$ cat src/rtl/game_pkg.sv
// game_pkg: state encodings, field widths and the volume step helper shared
// by game_ctrl, the LED display block and any other consumer of game state.
package game_pkg;

   localparam int STATE_W = 3;
   localparam int HP_W    = 3;
   localparam int VOL_W   = 3;

   localparam logic [STATE_W-1:0] INIT = 3'b000;
   localparam logic [STATE_W-1:0] WAIT = 3'b001;
   localparam logic [STATE_W-1:0] GAME = 3'b010;
   localparam logic [STATE_W-1:0] WIN  = 3'b011;
   localparam logic [STATE_W-1:0] LOSE = 3'b100;

   typedef enum logic [STATE_W-1:0] {
      ST_INIT = INIT,
      ST_WAIT = WAIT,
      ST_GAME = GAME,
      ST_WIN  = WIN,
      ST_LOSE = LOSE
   } state_e;

   // One volume step: saturates at 0 and vmax; simultaneous up/down cancel.
   function automatic logic [VOL_W-1:0] vol_step(input logic [VOL_W-1:0] v,
                                                 input logic up,
                                                 input logic dn,
                                                 input logic [VOL_W-1:0] vmax);
      logic [VOL_W-1:0] r;
      r = v;
      if (up && !dn && v < vmax) r = v + 1'b1;
      if (dn && !up && v != '0)  r = v - 1'b1;
      return r;
   endfunction

endpackage

$ cat src/rtl/hsec_divider.sv
// hsec_divider: free-running half-second timebase. hsec_tick is high for the
// cycle in which the counter sits at HSEC_CYCLES-1; div_hsec flips after it.
module hsec_divider #(
   parameter int HSEC_CYCLES = 50000000
) (
   input  logic clk,
   input  logic rst,
   output logic hsec_tick,
   output logic div_hsec
);

   localparam int CNT_W = $clog2(HSEC_CYCLES);
   localparam logic [CNT_W-1:0] CNT_LAST = CNT_W'(HSEC_CYCLES - 1);
   localparam logic [CNT_W-1:0] CNT_PRE  = CNT_W'(HSEC_CYCLES - 2);

   logic [CNT_W-1:0] cnt_q, cnt_d;
   logic             tick_q;
   logic             div_q;

   // Next counter value: wrap from HSEC_CYCLES-1 back to 0.
   always_comb begin
      cnt_d = (cnt_q == CNT_LAST) ? '0 : cnt_q + 1'b1;
   end

   // Tick is registered one count early so it lines up with CNT_LAST.
   always_ff @(posedge clk) begin
      if (rst) begin
         cnt_q  <= '0;
         tick_q <= 1'b0;
         div_q  <= 1'b0;
      end else begin
         cnt_q  <= cnt_d;
         tick_q <= (cnt_q == CNT_PRE);
         if (tick_q) div_q <= ~div_q;
      end
   end

   assign hsec_tick = tick_q;
   assign div_hsec  = div_q;

endmodule

$ cat src/rtl/game_ctrl.sv
// game_ctrl: INIT->WAIT->GAME->WIN/LOSE sequencer with HP, volume and the
// half-second timebase. Optional pause in GAME when GAME_CTRL_PAUSE_EN is
// defined (adds the btn_pause input); otherwise paused stays 0.
module game_ctrl
   import game_pkg::*;
#(
   parameter int HSEC_CYCLES = 50000000,
   parameter int START_HP    = 7,
   parameter int VOL_INIT    = 3,
   parameter int VOL_MAX     = 5,
   parameter int WAIT_HSEC   = 6,
   parameter int GAME_HSEC   = 120,
   parameter int RESULT_HSEC = 10
) (
   input  logic               clk,
   input  logic               rst,
   input  logic               btn_start,
   input  logic               btn_vol_up,
   input  logic               btn_vol_down,
   input  logic               hit,
   input  logic               goal,
`ifdef GAME_CTRL_PAUSE_EN
   input  logic               btn_pause,
`endif
   output logic [STATE_W-1:0] state,
   output logic [HP_W-1:0]    curr_hp,
   output logic [VOL_W-1:0]   volume,
   output logic               div_hsec,
   output logic               hsec_tick,
   output logic               paused
);

   localparam logic [7:0]       WAIT_LAST   = 8'(WAIT_HSEC - 1);
   localparam logic [7:0]       GAME_LAST   = 8'(GAME_HSEC - 1);
   localparam logic [7:0]       RESULT_LAST = 8'(RESULT_HSEC - 1);
   localparam logic [HP_W-1:0]  HP_START    = HP_W'(START_HP);
   localparam logic [VOL_W-1:0] VOL_RST     = VOL_W'(VOL_INIT);
   localparam logic [VOL_W-1:0] VOL_CEIL    = VOL_W'(VOL_MAX);

   state_e            state_q;
   logic [HP_W-1:0]   hp_q;
   logic [VOL_W-1:0]  vol_q;
   logic [7:0]        hcnt_q;
   logic              paused_q;
   logic              tick;
   logic              pause_btn;

`ifdef GAME_CTRL_PAUSE_EN
   assign pause_btn = btn_pause;
`else
   assign pause_btn = 1'b0;
`endif

   hsec_divider #(
      .HSEC_CYCLES(HSEC_CYCLES)
   ) u_div (
      .clk      (clk),
      .rst      (rst),
      .hsec_tick(tick),
      .div_hsec (div_hsec)
   );

   // Game flow: state, HP, phase counter and pause; hcnt clears on every state change.
   always_ff @(posedge clk) begin
      if (rst) begin
         state_q  <= ST_INIT;
         hp_q     <= '0;
         hcnt_q   <= '0;
         paused_q <= 1'b0;
      end else begin
         case (state_q)
            ST_INIT: begin
               if (btn_start) begin
                  state_q <= ST_WAIT;
                  hcnt_q  <= '0;
               end
            end
            ST_WAIT: begin
               if (tick) begin
                  if (hcnt_q == WAIT_LAST) begin
                     state_q <= ST_GAME;
                     hp_q    <= HP_START;
                     hcnt_q  <= '0;
                  end else begin
                     hcnt_q <= hcnt_q + 8'd1;
                  end
               end
            end
            ST_GAME: begin
               if (pause_btn) paused_q <= ~paused_q;
               if (!paused_q) begin
                  if (hit && hp_q == HP_W'(1)) begin
                     // Losing the last HP beats a simultaneous goal or timeout.
                     state_q  <= ST_LOSE;
                     hp_q     <= '0;
                     hcnt_q   <= '0;
                     paused_q <= 1'b0;
                  end else begin
                     if (hit && hp_q != '0) hp_q <= hp_q - 1'b1;
                     if (goal || (tick && hcnt_q == GAME_LAST)) begin
                        state_q  <= ST_WIN;
                        hcnt_q   <= '0;
                        paused_q <= 1'b0;
                     end else if (tick) begin
                        hcnt_q <= hcnt_q + 8'd1;
                     end
                  end
               end
            end
            ST_WIN, ST_LOSE: begin
               if (tick) begin
                  if (hcnt_q == RESULT_LAST) begin
                     state_q <= ST_INIT;
                     hp_q    <= '0;
                     hcnt_q  <= '0;
                  end else begin
                     hcnt_q <= hcnt_q + 8'd1;
                  end
               end
            end
            default: begin
               state_q  <= ST_INIT;
               hp_q     <= '0;
               hcnt_q   <= '0;
               paused_q <= 1'b0;
            end
         endcase
      end
   end

   // Volume responds in every state, including while paused.
   always_ff @(posedge clk) begin
      if (rst) vol_q <= VOL_RST;
      else     vol_q <= vol_step(vol_q, btn_vol_up, btn_vol_down, VOL_CEIL);
   end

   assign state     = state_q;
   assign curr_hp   = hp_q;
   assign volume    = vol_q;
   assign hsec_tick = tick;
   assign paused    = paused_q;

endmodule

$ cat config.mk
export PLATFORM = ihp-sg13g2
export DESIGN_NAME = game_ctrl
export DESIGN_NICKNAME = d
export VERILOG_FILES = /design/src/rtl/game_pkg.sv /design/src/rtl/hsec_divider.sv /design/src/rtl/game_ctrl.sv
export SDC_FILE = /design/constraint.sdc
export NUM_CORES = 1
export LEC_CHECK = 0
export ABC_AREA = 1
export BUFFER_PORTS_ARGS = -buffer_cell sg13g2_buf_1
export CORE_ASPECT_RATIO = 0.75
export CORE_UTILIZATION = 40
export CTS_CLUSTER_DIAMETER = 80
export CTS_CLUSTER_SIZE = 8
export DETAILED_ROUTE_END_ITERATION = 10
export GPL_ROUTABILITY_DRIVEN = 0
export PLACE_DENSITY = 0.59
export SYNTH_ARGS = -nofsm -noshare
export SYNTH_HDL_FRONTEND = slang
export SYNTH_HIERARCHICAL = 1
export SYNTH_SLANG_ARGS = --single-unit
$ cat constraint.sdc
create_clock -name clk -period 1.6 [get_ports clk]
set_clock_uncertainty 0.15 [all_clocks]
set_input_delay 0.16 -clock clk [delete_from_list [all_inputs] [get_ports clk]]
set_output_delay 0.16 -clock clk [all_outputs]
set_load 0.05 [all_outputs]
### After elaboration in Yosys (flattened, before gate mapping)

Cells that the tools add are included.

* add/sub/neg operators: 5
* order comparisons: 1
* eq/ne operators: 19
* mux-type cells: 29
* bitwise operators: 2
* reductions and logical operators: 20

Operators by type and width (count)
* two-way mux 8 bit: 9
* == test 26 bit, second input constant: 2
* two-way mux 3 bit: 15
* case mux 8 bit (4 select lines): 1
* adder 26 x 1 -> 26 bit, second input constant: 1
* case mux 3 bit (4 select lines): 2
* AND reduction 7 bit: 2
* adder 8 x 1 -> 8 bit, second input constant: 1
* == test 8 x 3 -> 1 bit, second input constant: 1
* == test 8 x 4 -> 1 bit, second input constant: 1
* == test 8 x 7 -> 1 bit, second input constant: 1
* inequality test 2 bit, second input constant: 4
* logical AND 1 bit: 7
* == test 3 x 1 -> 1 bit, second input constant: 2
* == test 3 x 2 -> 1 bit, second input constant: 2
* inequality test 3 bit, second input constant: 2
* nonzero test 3 bit: 2
* subtractor 3 x 1 -> 3 bit, second input constant: 2
* AND reduction 5 bit: 1
* inequality test 2 x 1 -> 1 bit, second input constant: 2
* inequality test 4 x 3 -> 1 bit, second input constant: 1
* OR reduction 2 bit: 2
* OR reduction 4 bit: 1
* adder 3 x 1 -> 3 bit, second input constant: 1
* 9 further kinds: 11

* register bits after elaboration: 46
* input bits: 7
* output and inout bits: 12
* word-level logic and storage cells: 84

### Depth between registers and ports, before layout

Gate-level depths: netlist of the first run.

* word-level depth: 7
* mapped depth: 11
* mapped depth without buffers: 11

### Modules after synthesis

Netlist of the first run, hierarchy kept.

By module, submodules not included
* hsec_divider: times used 1, cells an instance 153, area an instance 2405.9 um^2, sequential area each 1371.7 um^2
* game_ctrl: times used 1, cells an instance 182, area an instance 2289.8 um^2, sequential area each 881.8 um^2

### Least setup slack after synthesis of the first run

OpenSTA, ideal clock, no wires.

* path kind: register -> register
* from: register u_div.cnt_q[0]
* to: register u_div.cnt_q[25]
* setup time: 120 ps
* arrival: 1314 ps
* data required time: 1330 ps
* path slack: 16 ps
* stages on the path, launching flop included: 10
* path buffers: 0
* clock period less this slack: 1584 ps
* path through: dfrbpq_1 nand2_2 nor3_2 nand4_1 nor3_2 nand4_1 nor3_2 nand3_1 nand2_1 nor2b_2

* word-level cells in the longest chain between the ends: 2
* elaborated cells on any way between the ends: 3
* those cells by class: add/sub (1); eq/ne (1); reduce/logical (1)

Ends and longest elaborated chain
* start, declared: RTL line hsec_divider.sv:16 `logic [CNT_W-1:0] cnt_q, cnt_d;`
* start signal, assigned: RTL line hsec_divider.sv:32 `cnt_q <= cnt_d;`
* branches (longest 2 deep; another with adder 26 x 1 -> 26 bit)

Several ways; the timed one is not identified.
A chain may end at the register's enable or synchronous reset.

### Worst setup path after layout of the first run

* from: register u_div.cnt_q[0]
* to: register u_div.cnt_q[22]

The elaborated chain is that of the path after synthesis.

==> flow_summary_export.csv, run 1 <==
group,metric,value,unit
placed_design,port_buffers,18,
worst_setup_path,cp-start-kind,"flop",
global_route,grt_pass1_vias,2285,
pwr,ir_drop,0.0104,V
finish,nNetsFinal,431,
worst_setup_path,end_kind,"flop",
worst_setup_path,cp_common_cell,"nor3_2",
sta,timing.fmax,642,MHz
pwr,power_leakage,0.385,uW
placed_design,place_area,5240,um^2
die,boundaryPins,19,
detailed_routing,wl,7230,um
synth,yosysSeqAreaShare,48.0,%
detailed_routing,antenna_left,0,
detailed_routing,avgViaCountPerCell,5.23,
die,coreArea,11300,um^2
worst_setup_path,crit_path_max_incr_delay,200,ps
finish,multi_input_area,2140,um^2
clock_network,numCtsBuffers,9,
worst_setup_path,arrival,1520,ps
worst_hold_path,hp-class,"input port to flop",
synth,ys.warnings.count,4,
status,run_status,"finished, final reports clean",
die,die-area,20600,um^2
sta,max_slew_margin,90.3,%
detailed_routing,vias,2218,
synth,synth_cell_types,27,
global_route,grt_max_degree,9,
placed_design,dp_hpwl,5630,um
synth,ys_ff_latch,46,
finish,post_layout_nonfiller_instances,424,
die,initial_core_util,41.5,%
die,fp.dieH,129,um
sta,fin_crit_sh,97.4,%
job,max-cap-violations,0,
detailed_routing,dr.pass1.iters,4,
die,fp-row-count,24,
clock_network,insertion_delay,240,ps
clock_network,cts.sinks,46,
sta,hold_violations,0,
finish,area_delta_synth_final,15.8,%
global_route,grt_pass1_wl,12200,um
clock_network,clk_path_buf_depth,2,
die,tap_cells,0,
die,die_w,160,um
finish,layout_common_cells,"nand2_1, nor2_1, inv_1, tiehi, dfrbpq_1",
sta,drv_fanout,0,
pwr,cellPowerDensity,523,nW/um^2
worst_setup_path,crit_chain,"nand2_2, nor3_2, nand4_1, nor3_2, nand4_1, nor3_2, nand2_2, nor2b_2, nor2_2, nor2_2",
detailed_routing,drc_errors,0,
worst_setup_path,crit_buf_inv,0,
synth,syn_area_per_cell,14.0,um^2
synth,syn-cell-area,4700,um^2
sta,slew_viol_final,0,
finish,fill_cells,677,
pwr,finalPower,2840,uW
clock_network,cts_root_buffer,"buf_4",
detailed_routing,drt_iter0_drc,61,
sta,tightest_slew,243,ps
global_route,overflow,0,
sta,fin_setup_tns,0,ps
worst_setup_path,cp_max_fo,6,
sta,rsz0062_at_grt,"yes",
worst_setup_path,cp_top_family,"simple AND/OR/NAND/NOR gates",
finish,drive_gt1_share,12.5,%
sta,finalSetupViolCount,0,
clock_network,holdBufCountCts,0,
finish,final_common_cell,"nand2_1",
worst_setup_path,critical_path_class,"flop to flop",
sta,min_period,1560,ps
global_route,antenna_found_initial,0,
worst_setup_path,worstPathRequired,1570,ps
clock_network,cts_tree,"done",
finish,final-seq-area,2260,um^2
clock_network,h-tree-depth,3,
detailed_routing,wl_per_cell,17.1,um
global_route,grtUsageTotal,5.21,%
clock_network,clk_pin_slew,50,ps
finish,stdcell_area,5440,um^2
finish,final_core_util,48.0,%
finish,num_antenna_cells,0,
worst_setup_path,critPathSlowestCell,"dfrbpq_1",
synth,syn_inst,335,
placed_design,placed_cells,409,
## cells in the mapped netlist
cell type / number / area share (%)
inv_2: 2 / 0.31
nand3_1: 11 / 2.1
xnor2_1: 2 / 0.62
o21ai_1: 8 / 1.5
buf_1: 1 / 0.15
nand2_1: 52 / 8.0
xor2_1: 1 / 0.31
nand2_2: 6 / 1.4
nor2b_1: 8 / 1.5
nand3b_1: 2 / 0.54
inv_1: 47 / 5.4
a21oi_1: 19 / 3.7
a21oi_2: 1 / 0.31
buf_4: 1 / 0.31
nor2_1: 53 / 8.2
dfrbpq_1: 46 / 48
nand4_1: 11 / 2.6
nor3_2: 10 / 3.5
nand2b_2: 2 / 0.62
nor2_2: 10 / 2.3
and2_1: 2 / 0.39
nor4_1: 2 / 0.46
nor3_1: 21 / 4.1
nor2b_2: 4 / 1.1
a221oi_1: 1 / 0.31
nand2b_1: 10 / 1.9
tiehi: 2 / 0.31
## final timing paths
path / startpoint / to / slack, ps / cells past startpoint
setup reg to reg: u_div/cnt_q[0] / u_div/cnt_q[22] / 40 / 10
hold reg to reg: paused / paused / 150 / 2
setup / recovery: u_div/cnt_q[0] / u_div/cnt_q[22] / 40 / 10
hold / removal: rst / curr_hp[0] / 40 / 2
## cell type report
type	count	share of cell area, %
tie	46	6.14
clock inverter	2	0.200
clock buffer	9	2.40
timing repair buffer	36	5.24
inverter	49	5.01
multi-input combinational	236	39.5
sequential	46	41.6
## layer usage
| layer | track usage, % | up-vias | wire (um) |
|---|---|---|---|
| Metal1 | - | 1242 | - |
| Metal3 | 9.66 | 17 | 3700 |
| Metal5 | 0 | - | 0 |
| Metal2 | 11.4 | 959 | 3480 |
| Metal4 | 0 | 0 | 55 |
## sequential cells by signal, indices dropped and copies added (netlist names)
register / cells
curr_hp: 3
hcnt_q: 8
paused: 1
state: 3
u_div/cnt_q: 26
u_div/div_hsec: 1
u_div/hsec_tick: 1
volume: 3
## metrics by stage
stage / setup WS, ps / hold WS [ps]
floorplan: 16.0 / 68.7
global placement: 67.4 / 135
detailed placement: 27.9 / 142
CTS: 7.11 / 54.3
global route: -97.7 / 45.6
finish: 42.4 / 40.4
## cells by family (layout without fill, tap and decap cells)
kind of cell / Yosys count / count (layout) / share of synthesized area [%]
other: 2 / 46 / 0.309
AO/OA/AOI/OAI: 29 / 29 / 5.83
AND/OR/NAND/NOR: 204 / 204 / 38.7
flip-flops: 46 / 46 / 48.0
buffers and inverters: 51 / 96 / 6.22
XOR/XNOR: 3 / 3 / 0.927
## power breakdown
part | total, uW | switching [uW] | internal, uW
Sequential | 1700 | 52.7 | 1640
Clock | 465 | 254 | 210
Combinational | 685 | 452 | 233
## worst register-to-register path, stage delays in order (launching register included)
cell and delay [ps]:
dfrbpq_1 200, nand2_2 60, nor3_2 100, nand4_1 160
nor3_2 110, nand4_1 160, nor3_2 200, nand2_2 100
nor2b_2 90, nor2_2 50, nor2_2 50
## repair_timing
item                       in CTS  in global routing
resized for setup               0                  8
setup buffers                   0                  4
setup endpoints to repair       0                 15
(Power assumes the default switching activity.)
==> inputs of run 2 (changes only) <==
- CTS_BUF_LIST: unset -> sg13g2_buf_16
==> flow_summary_export.csv, run 2 (same netlist as run 1, synthesis figures left out) <==
group,metric,value,unit
sta,min_period,1550,ps
clock_network,cts_tree,"done",
finish,drive_gt1_share,12.5,%
worst_setup_path,worst_r2r_path_depth,10,
detailed_routing,wl_per_cell,17.0,um
sta,tightest_slew,239,ps
global_route,grt_pass1_wl,12200,um
sta,max_slew_margin,90.5,%
finish,top_regs,"u_div/cnt_q: 26 flops, hcnt_q: 8 flops",
sta,timing.fmax,646,MHz
sta,rsz0062_at_grt,"yes",
placed_design,port_buffers,18,
die,fp.dieH,129,um
worst_setup_path,end_kind,"flop",
sta,fin_crit_sh,96.8,%
clock_network,numCtsBuffers,9,
worst_hold_path,hp-class,"input port to flop",
clock_network,cts.sinks,46,
global_route,grt_pass1_vias,2286,
finish,final_common_cell,"nand2_1",
global_route,grtUsageTotal,5.21,%
pwr,ir_drop,0.0116,V
worst_setup_path,critical_path_class,"flop to flop",
pwr,power_leakage,0.378,uW
detailed_routing,vias,2223,
die,boundaryPins,19,
finish,num_antenna_cells,0,
die,coreArea,11300,um^2
worst_setup_path,arrival,1440,ps
finish,nNetsFinal,431,
worst_setup_path,worstPathRequired,1490,ps
clock_network,h-tree-depth,3,
detailed_routing,wl,7230,um
finish,stdcell_area,5710,um^2
worst_setup_path,crit_path_max_incr_delay,210,ps
sta,hold_violations,0,
global_route,grt_max_degree,9,
job,max-cap-violations,0,
detailed_routing,drt_iter0_drc,71,
die,initial_core_util,41.5,%
sta,drv_fanout,0,
detailed_routing,antenna_left,0,
clock_network,insertion_delay,160,ps
detailed_routing,dr.pass1.iters,4,
die,die_w,160,um
clock_network,holdBufCountCts,0,
detailed_routing,avgViaCountPerCell,5.24,
detailed_routing,dr.max_layer_used,"Metal4",
worst_setup_path,cp_common_cell,"nor3_2",
global_route,overflow,0,
die,fp-row-count,24,
die,tap_cells,0,
finish,layout_common_cells,"nand2_1, nor2_1, inv_1, tiehi, dfrbpq_1",
clock_network,clk_pin_slew,20,ps
clock_network,cts_root_buffer,"buf_16",
detailed_routing,wl_metal4,74,um
die,die-area,20600,um^2
detailed_routing,drc_errors,0,
clock_network,clk_path_buf_depth,2,
worst_setup_path,critPathSlowestCell,"nor3_2",
finish,largest_reg_flops,26,
status,run_status,"finished, final reports clean",
detailed_routing,wirelength_metal2,3490,um
detailed_routing,dr_wl_metal3,3660,um
sta,slew_viol_final,0,
global_route,antenna_found_initial,0,
sta,hold_ws,119,ps
worst_setup_path,cp_max_fo,6,
sta,finalSetupViolCount,0,
sta,fin_setup_tns,0,ps
worst_setup_path,cp-start-kind,"flop",
worst_hold_path,whs_path_depth,2,
worst_setup_path,crit_chain,"nand2_2, nor3_2, nand4_1, nor3_2, nand4_1, nor3_2, nand2_2, nor2b_2, nor2_2, nor2_2",
placed_design,place_area,5240,um^2
finish,top_register,"u_div/cnt_q",
finish,area_delta_synth_final,21.7,%
placed_design,dp_hpwl,5630,um
pwr,cellPowerDensity,623,nW/um^2
run 2: changes by cell type in the layout (fill, tap and decap cells not counted):
| cell | change |
|---|---|
| buf_4 | -9 |
| buf_16 | +9 |
run 2: worst paths after layout:
| path | from | end | slack, ps |
|---|---|---|---|
| setup / recovery | u_div/cnt_q[1] | u_div/cnt_q[22] | 50 |
| hold reg to reg | u_div/cnt_q[23] | u_div/cnt_q[23] | 150 |
| setup reg to reg | u_div/cnt_q[1] | u_div/cnt_q[22] | 50 |
| hold / removal | rst | curr_hp[0] | 120 |
run 2: layout make-up:
type	instances	area, um^2
multi-input combinational	236	2140
sequential	46	2260
timing repair buffer	36	285
clock buffer	9	408
fill	652	5610
inverter	49	272
clock inverter	2	10.9
tie	46	334
run 2: layer usage:
layer / vias to the layer above / track usage, %
Metal5: - / 0
Metal3: 19 / 9.33
Metal2: 961 / 11.8
Metal4: 0 / 0
Metal1: 1243 / -
run 2: where the power goes:
part	total, uW	switching, uW	internal (uW)
registers	1700	52.5	1650
logic	686	453	233
clock network	1170	349	820
run 2: critical path, delay by kind of cell (launching register included):
kind | cells | cell delay [ps]
simple gates | 10 | 1100
flops | 1 | 190
run 2: what timing repair did:
| action | CTS | global route |
|---|---|---|
| gates resized for setup | 0 | 8 |
| setup buffers | 0 | 4 |
| endpoints found under the setup margin | 0 | 15 |
run 2: per-stage QoR:
stage | cells | utilization [%] | setup slack, ps | power [uW]
final | 424 | 50.5 | 51.8 | 3560
after global routing | 424 | 50.5 | -85.4 | 3720
after CTS | 420 | 50.0 | 18.1 | 3580
after detailed placement | 409 | 46.3 | 27.9 | 2390
after global placement | 409 | 46.3 | 67.4 | 2400
after floorplan | 379 | - | 16.0 | 2250
==> inputs of run 3 (changes only) <==
- CORE_MARGIN: unset -> 20
==> flow_summary_export.csv, run 3 (same netlist as run 1, synthesis figures left out) <==
group,metric,value,unit
sta,finalSetupViolCount,0,
global_route,antenna_found_initial,0,
clock_network,clk_path_buf_depth,2,
sta,rsz0062_at_grt,"yes",
worst_setup_path,startpoint,"u_div/cnt_q[1]",
clock_network,h-tree-depth,3,
global_route,overflow,0,
sta,hold_ws,123,ps
worst_setup_path,crit_path_max_incr_delay,240,ps
pwr,p_int,2710,uW
worst_setup_path,critical_path_class,"flop to flop",
sta,drv_fanout,0,
die,die-area,22100,um^2
pwr,ir_drop,0.0124,V
pwr,pwr-share-clk,32.9,%
worst_setup_path,cp-start-kind,"flop",
pwr,power_frac_comb,19.4,%
finish,layout_common_cells,"nor2_1, nand2_1, inv_1, tiehi, dfrbpq_1",
placed_design,placed_cells,409,
clock_network,cts.sinks,46,
die,fp.dieH,134,um
sta,hold_violations,0,
pwr,cellPowerDensity,623,nW/um^2
finish,fill_cells,699,
pwr,power.switching,869,uW
worst_setup_path,crit_chain,"nand2_2, nor3_2, nand4_1, nor3_2, nand4_1, nor3_2, nand2_2, inv_2, nand2_2, nand2_2, nor2_2",
die,boundaryPins,19,
sta,tightest_slew,282,ps
status,run_status,"finished, final reports clean",
worst_setup_path,worst_r2r_path_depth,11,
finish,top_register,"u_div/cnt_q",
clock_network,cts_root_buffer,"buf_16",
pwr,seq_power_share,47.7,%
sta,fin_crit_sh,99.0,%
die,fp-row-count,24,
worst_hold_path,hold_start,"rst",
global_route,grt_max_degree,9,
detailed_routing,wl,7510,um
placed_design,dp_hpwl,5800,um
die,coreArea,11300,um^2
detailed_routing,avgViaCountPerCell,5.14,
finish,multi_input_area,2150,um^2
clock_network,holdBufCountCts,0,
worst_setup_path,cp_common_cell,"nand2_2",
detailed_routing,dr.pass1.iters,4,
pwr,swShare,24.3,%
finish,largest_reg_flops,26,
detailed_routing,wl_per_cell,17.6,um
sta,min_period,1580,ps
worst_setup_path,end_kind,"flop",
sta,max_slew_margin,88.8,%
finish,nNetsFinal,433,
worst_hold_path,hold_end,"hcnt_q[7]",
pwr,power_leakage,0.368,uW
worst_hold_path,whs_path_depth,2,
placed_design,port_buffers,18,
worst_hold_path,hp-class,"input port to flop",
die,initial_core_util,41.5,%
clock_network,clk_pin_slew,20,ps
worst_setup_path,critPathSlowestCell,"nor3_2",
finish,area_delta_synth_final,22.3,%
finish,drive_gt1_share,12.4,%
worst_setup_path,arrival,1480,ps
detailed_routing,vias,2191,
global_route,grtUsageTotal,4.87,%
worst_setup_path,cp_max_fo,6,
sta,slew_viol_final,0,
job,max-cap-violations,0,
clock_network,insertion_delay,160,ps
finish,final-seq-area,2260,um^2
finish,post_layout_nonfiller_instances,426,
worst_setup_path,rr_startpoint,"u_div/cnt_q[1]",
worst_setup_path,reg2reg_slack,20,ps
clock_network,cts_tree,"done",
finish,num_antenna_cells,0,
detailed_routing,drc_errors,0,
detailed_routing,antenna_left,0,
clock_network,numCtsBuffers,9,
finish,top_regs,"u_div/cnt_q: 26 flops, hcnt_q: 8 flops",
global_route,grt_pass1_wl,12200,um
die,die_w,165,um
die,tap_cells,0,
detailed_routing,drt_iter0_drc,78,
global_route,grt_pass1_vias,2289,
finish,final_common_cell,"nor2_1",
worst_setup_path,worstReg2RegEnd,"u_div/cnt_q[22]",
sta,timing.fmax,632,MHz
worst_setup_path,worstPathRequired,1500,ps
[run 3: cell types whose count changed in the layout (fill, tap and decap cells not counted), sizes merged]
| cell | before | now |
|---|---|---|
| buf | 45 | 47 |
[run 3: area by class of cell]
| type | instances | area share (%) |
|---|---|---|
| Inverter | 49 | 4.74 |
| Sequential cell | 46 | 39.4 |
| Clock inverter | 2 | 0.190 |
| Tie cell | 46 | 5.81 |
| Timing Repair Buffer | 38 | 5.37 |
| Multi-Input combinational cell | 236 | 37.4 |
| Clock buffer | 9 | 7.11 |
[run 3: per-layer routing]
metal   track usage, %  share of wire (%)  wire [um]
Metal5               0                  0          0
Metal2            10.4                 50       3730
Metal3            9.16                 49       3700
Metal4               0               0.97         73
[run 3: timing repair]
action | CTS | global route
resized for setup | 0 | 7
setup endpoints to repair | 0 | 22
setup buffers | 0 | 6
[run 3: worst max-delay path by stage]
stage / end / slack [ps] / depth (start not counted)
after floorplan: u_div/cnt_q[25] / 20 / 9
after global placement: u_div/cnt_q[22] / 80 / 11
after detailed placement: u_div/cnt_q[25] / 10 / 9
after CTS: u_div/cnt_q[25] / 7 / 9
after global routing: u_div/cnt_q[22] / -100 / 11
final: u_div/cnt_q[22] / 20 / 11
[run 3: power by group through the flow]
stage	registers, uW	logic, uW	clock network, uW
2_1_floorplan	1780	464	0
3_3_place_gp	1720	684	0
3_5_place_dp	1720	688	0
4_1_cts	1710	696	1200
5_1_grt	1710	778	1240
6_report	1710	694	1180
[run 3: worst max-delay path, delay by kind of cell, from the launching register on]
family | cells | cell delay, ps
AND/OR/NAND/NOR | 10 | 1090
flip-flops | 1 | 190
buffers and inverters | 1 | 50
[run 3: stage by stage]
| step | area (um^2) | TNS [ps] | power [uW] | util [%] | setup slack [ps] |
|---|---|---|---|---|---|
| after floorplan | 5020 | 0 | 2250 | - | 16.0 |
| after global placement | 5260 | 0 | 2400 | 46.4 | 78.1 |
| after detailed placement | 5260 | 0 | 2400 | 46.4 | 13.5 |
| after CTS | 5680 | 0 | 3600 | 50.1 | 7.44 |
| after global routing | 5740 | -498 | 3730 | 50.7 | -102 |
| final | 5740 | 0 | 3580 | 50.7 | 16.6 |
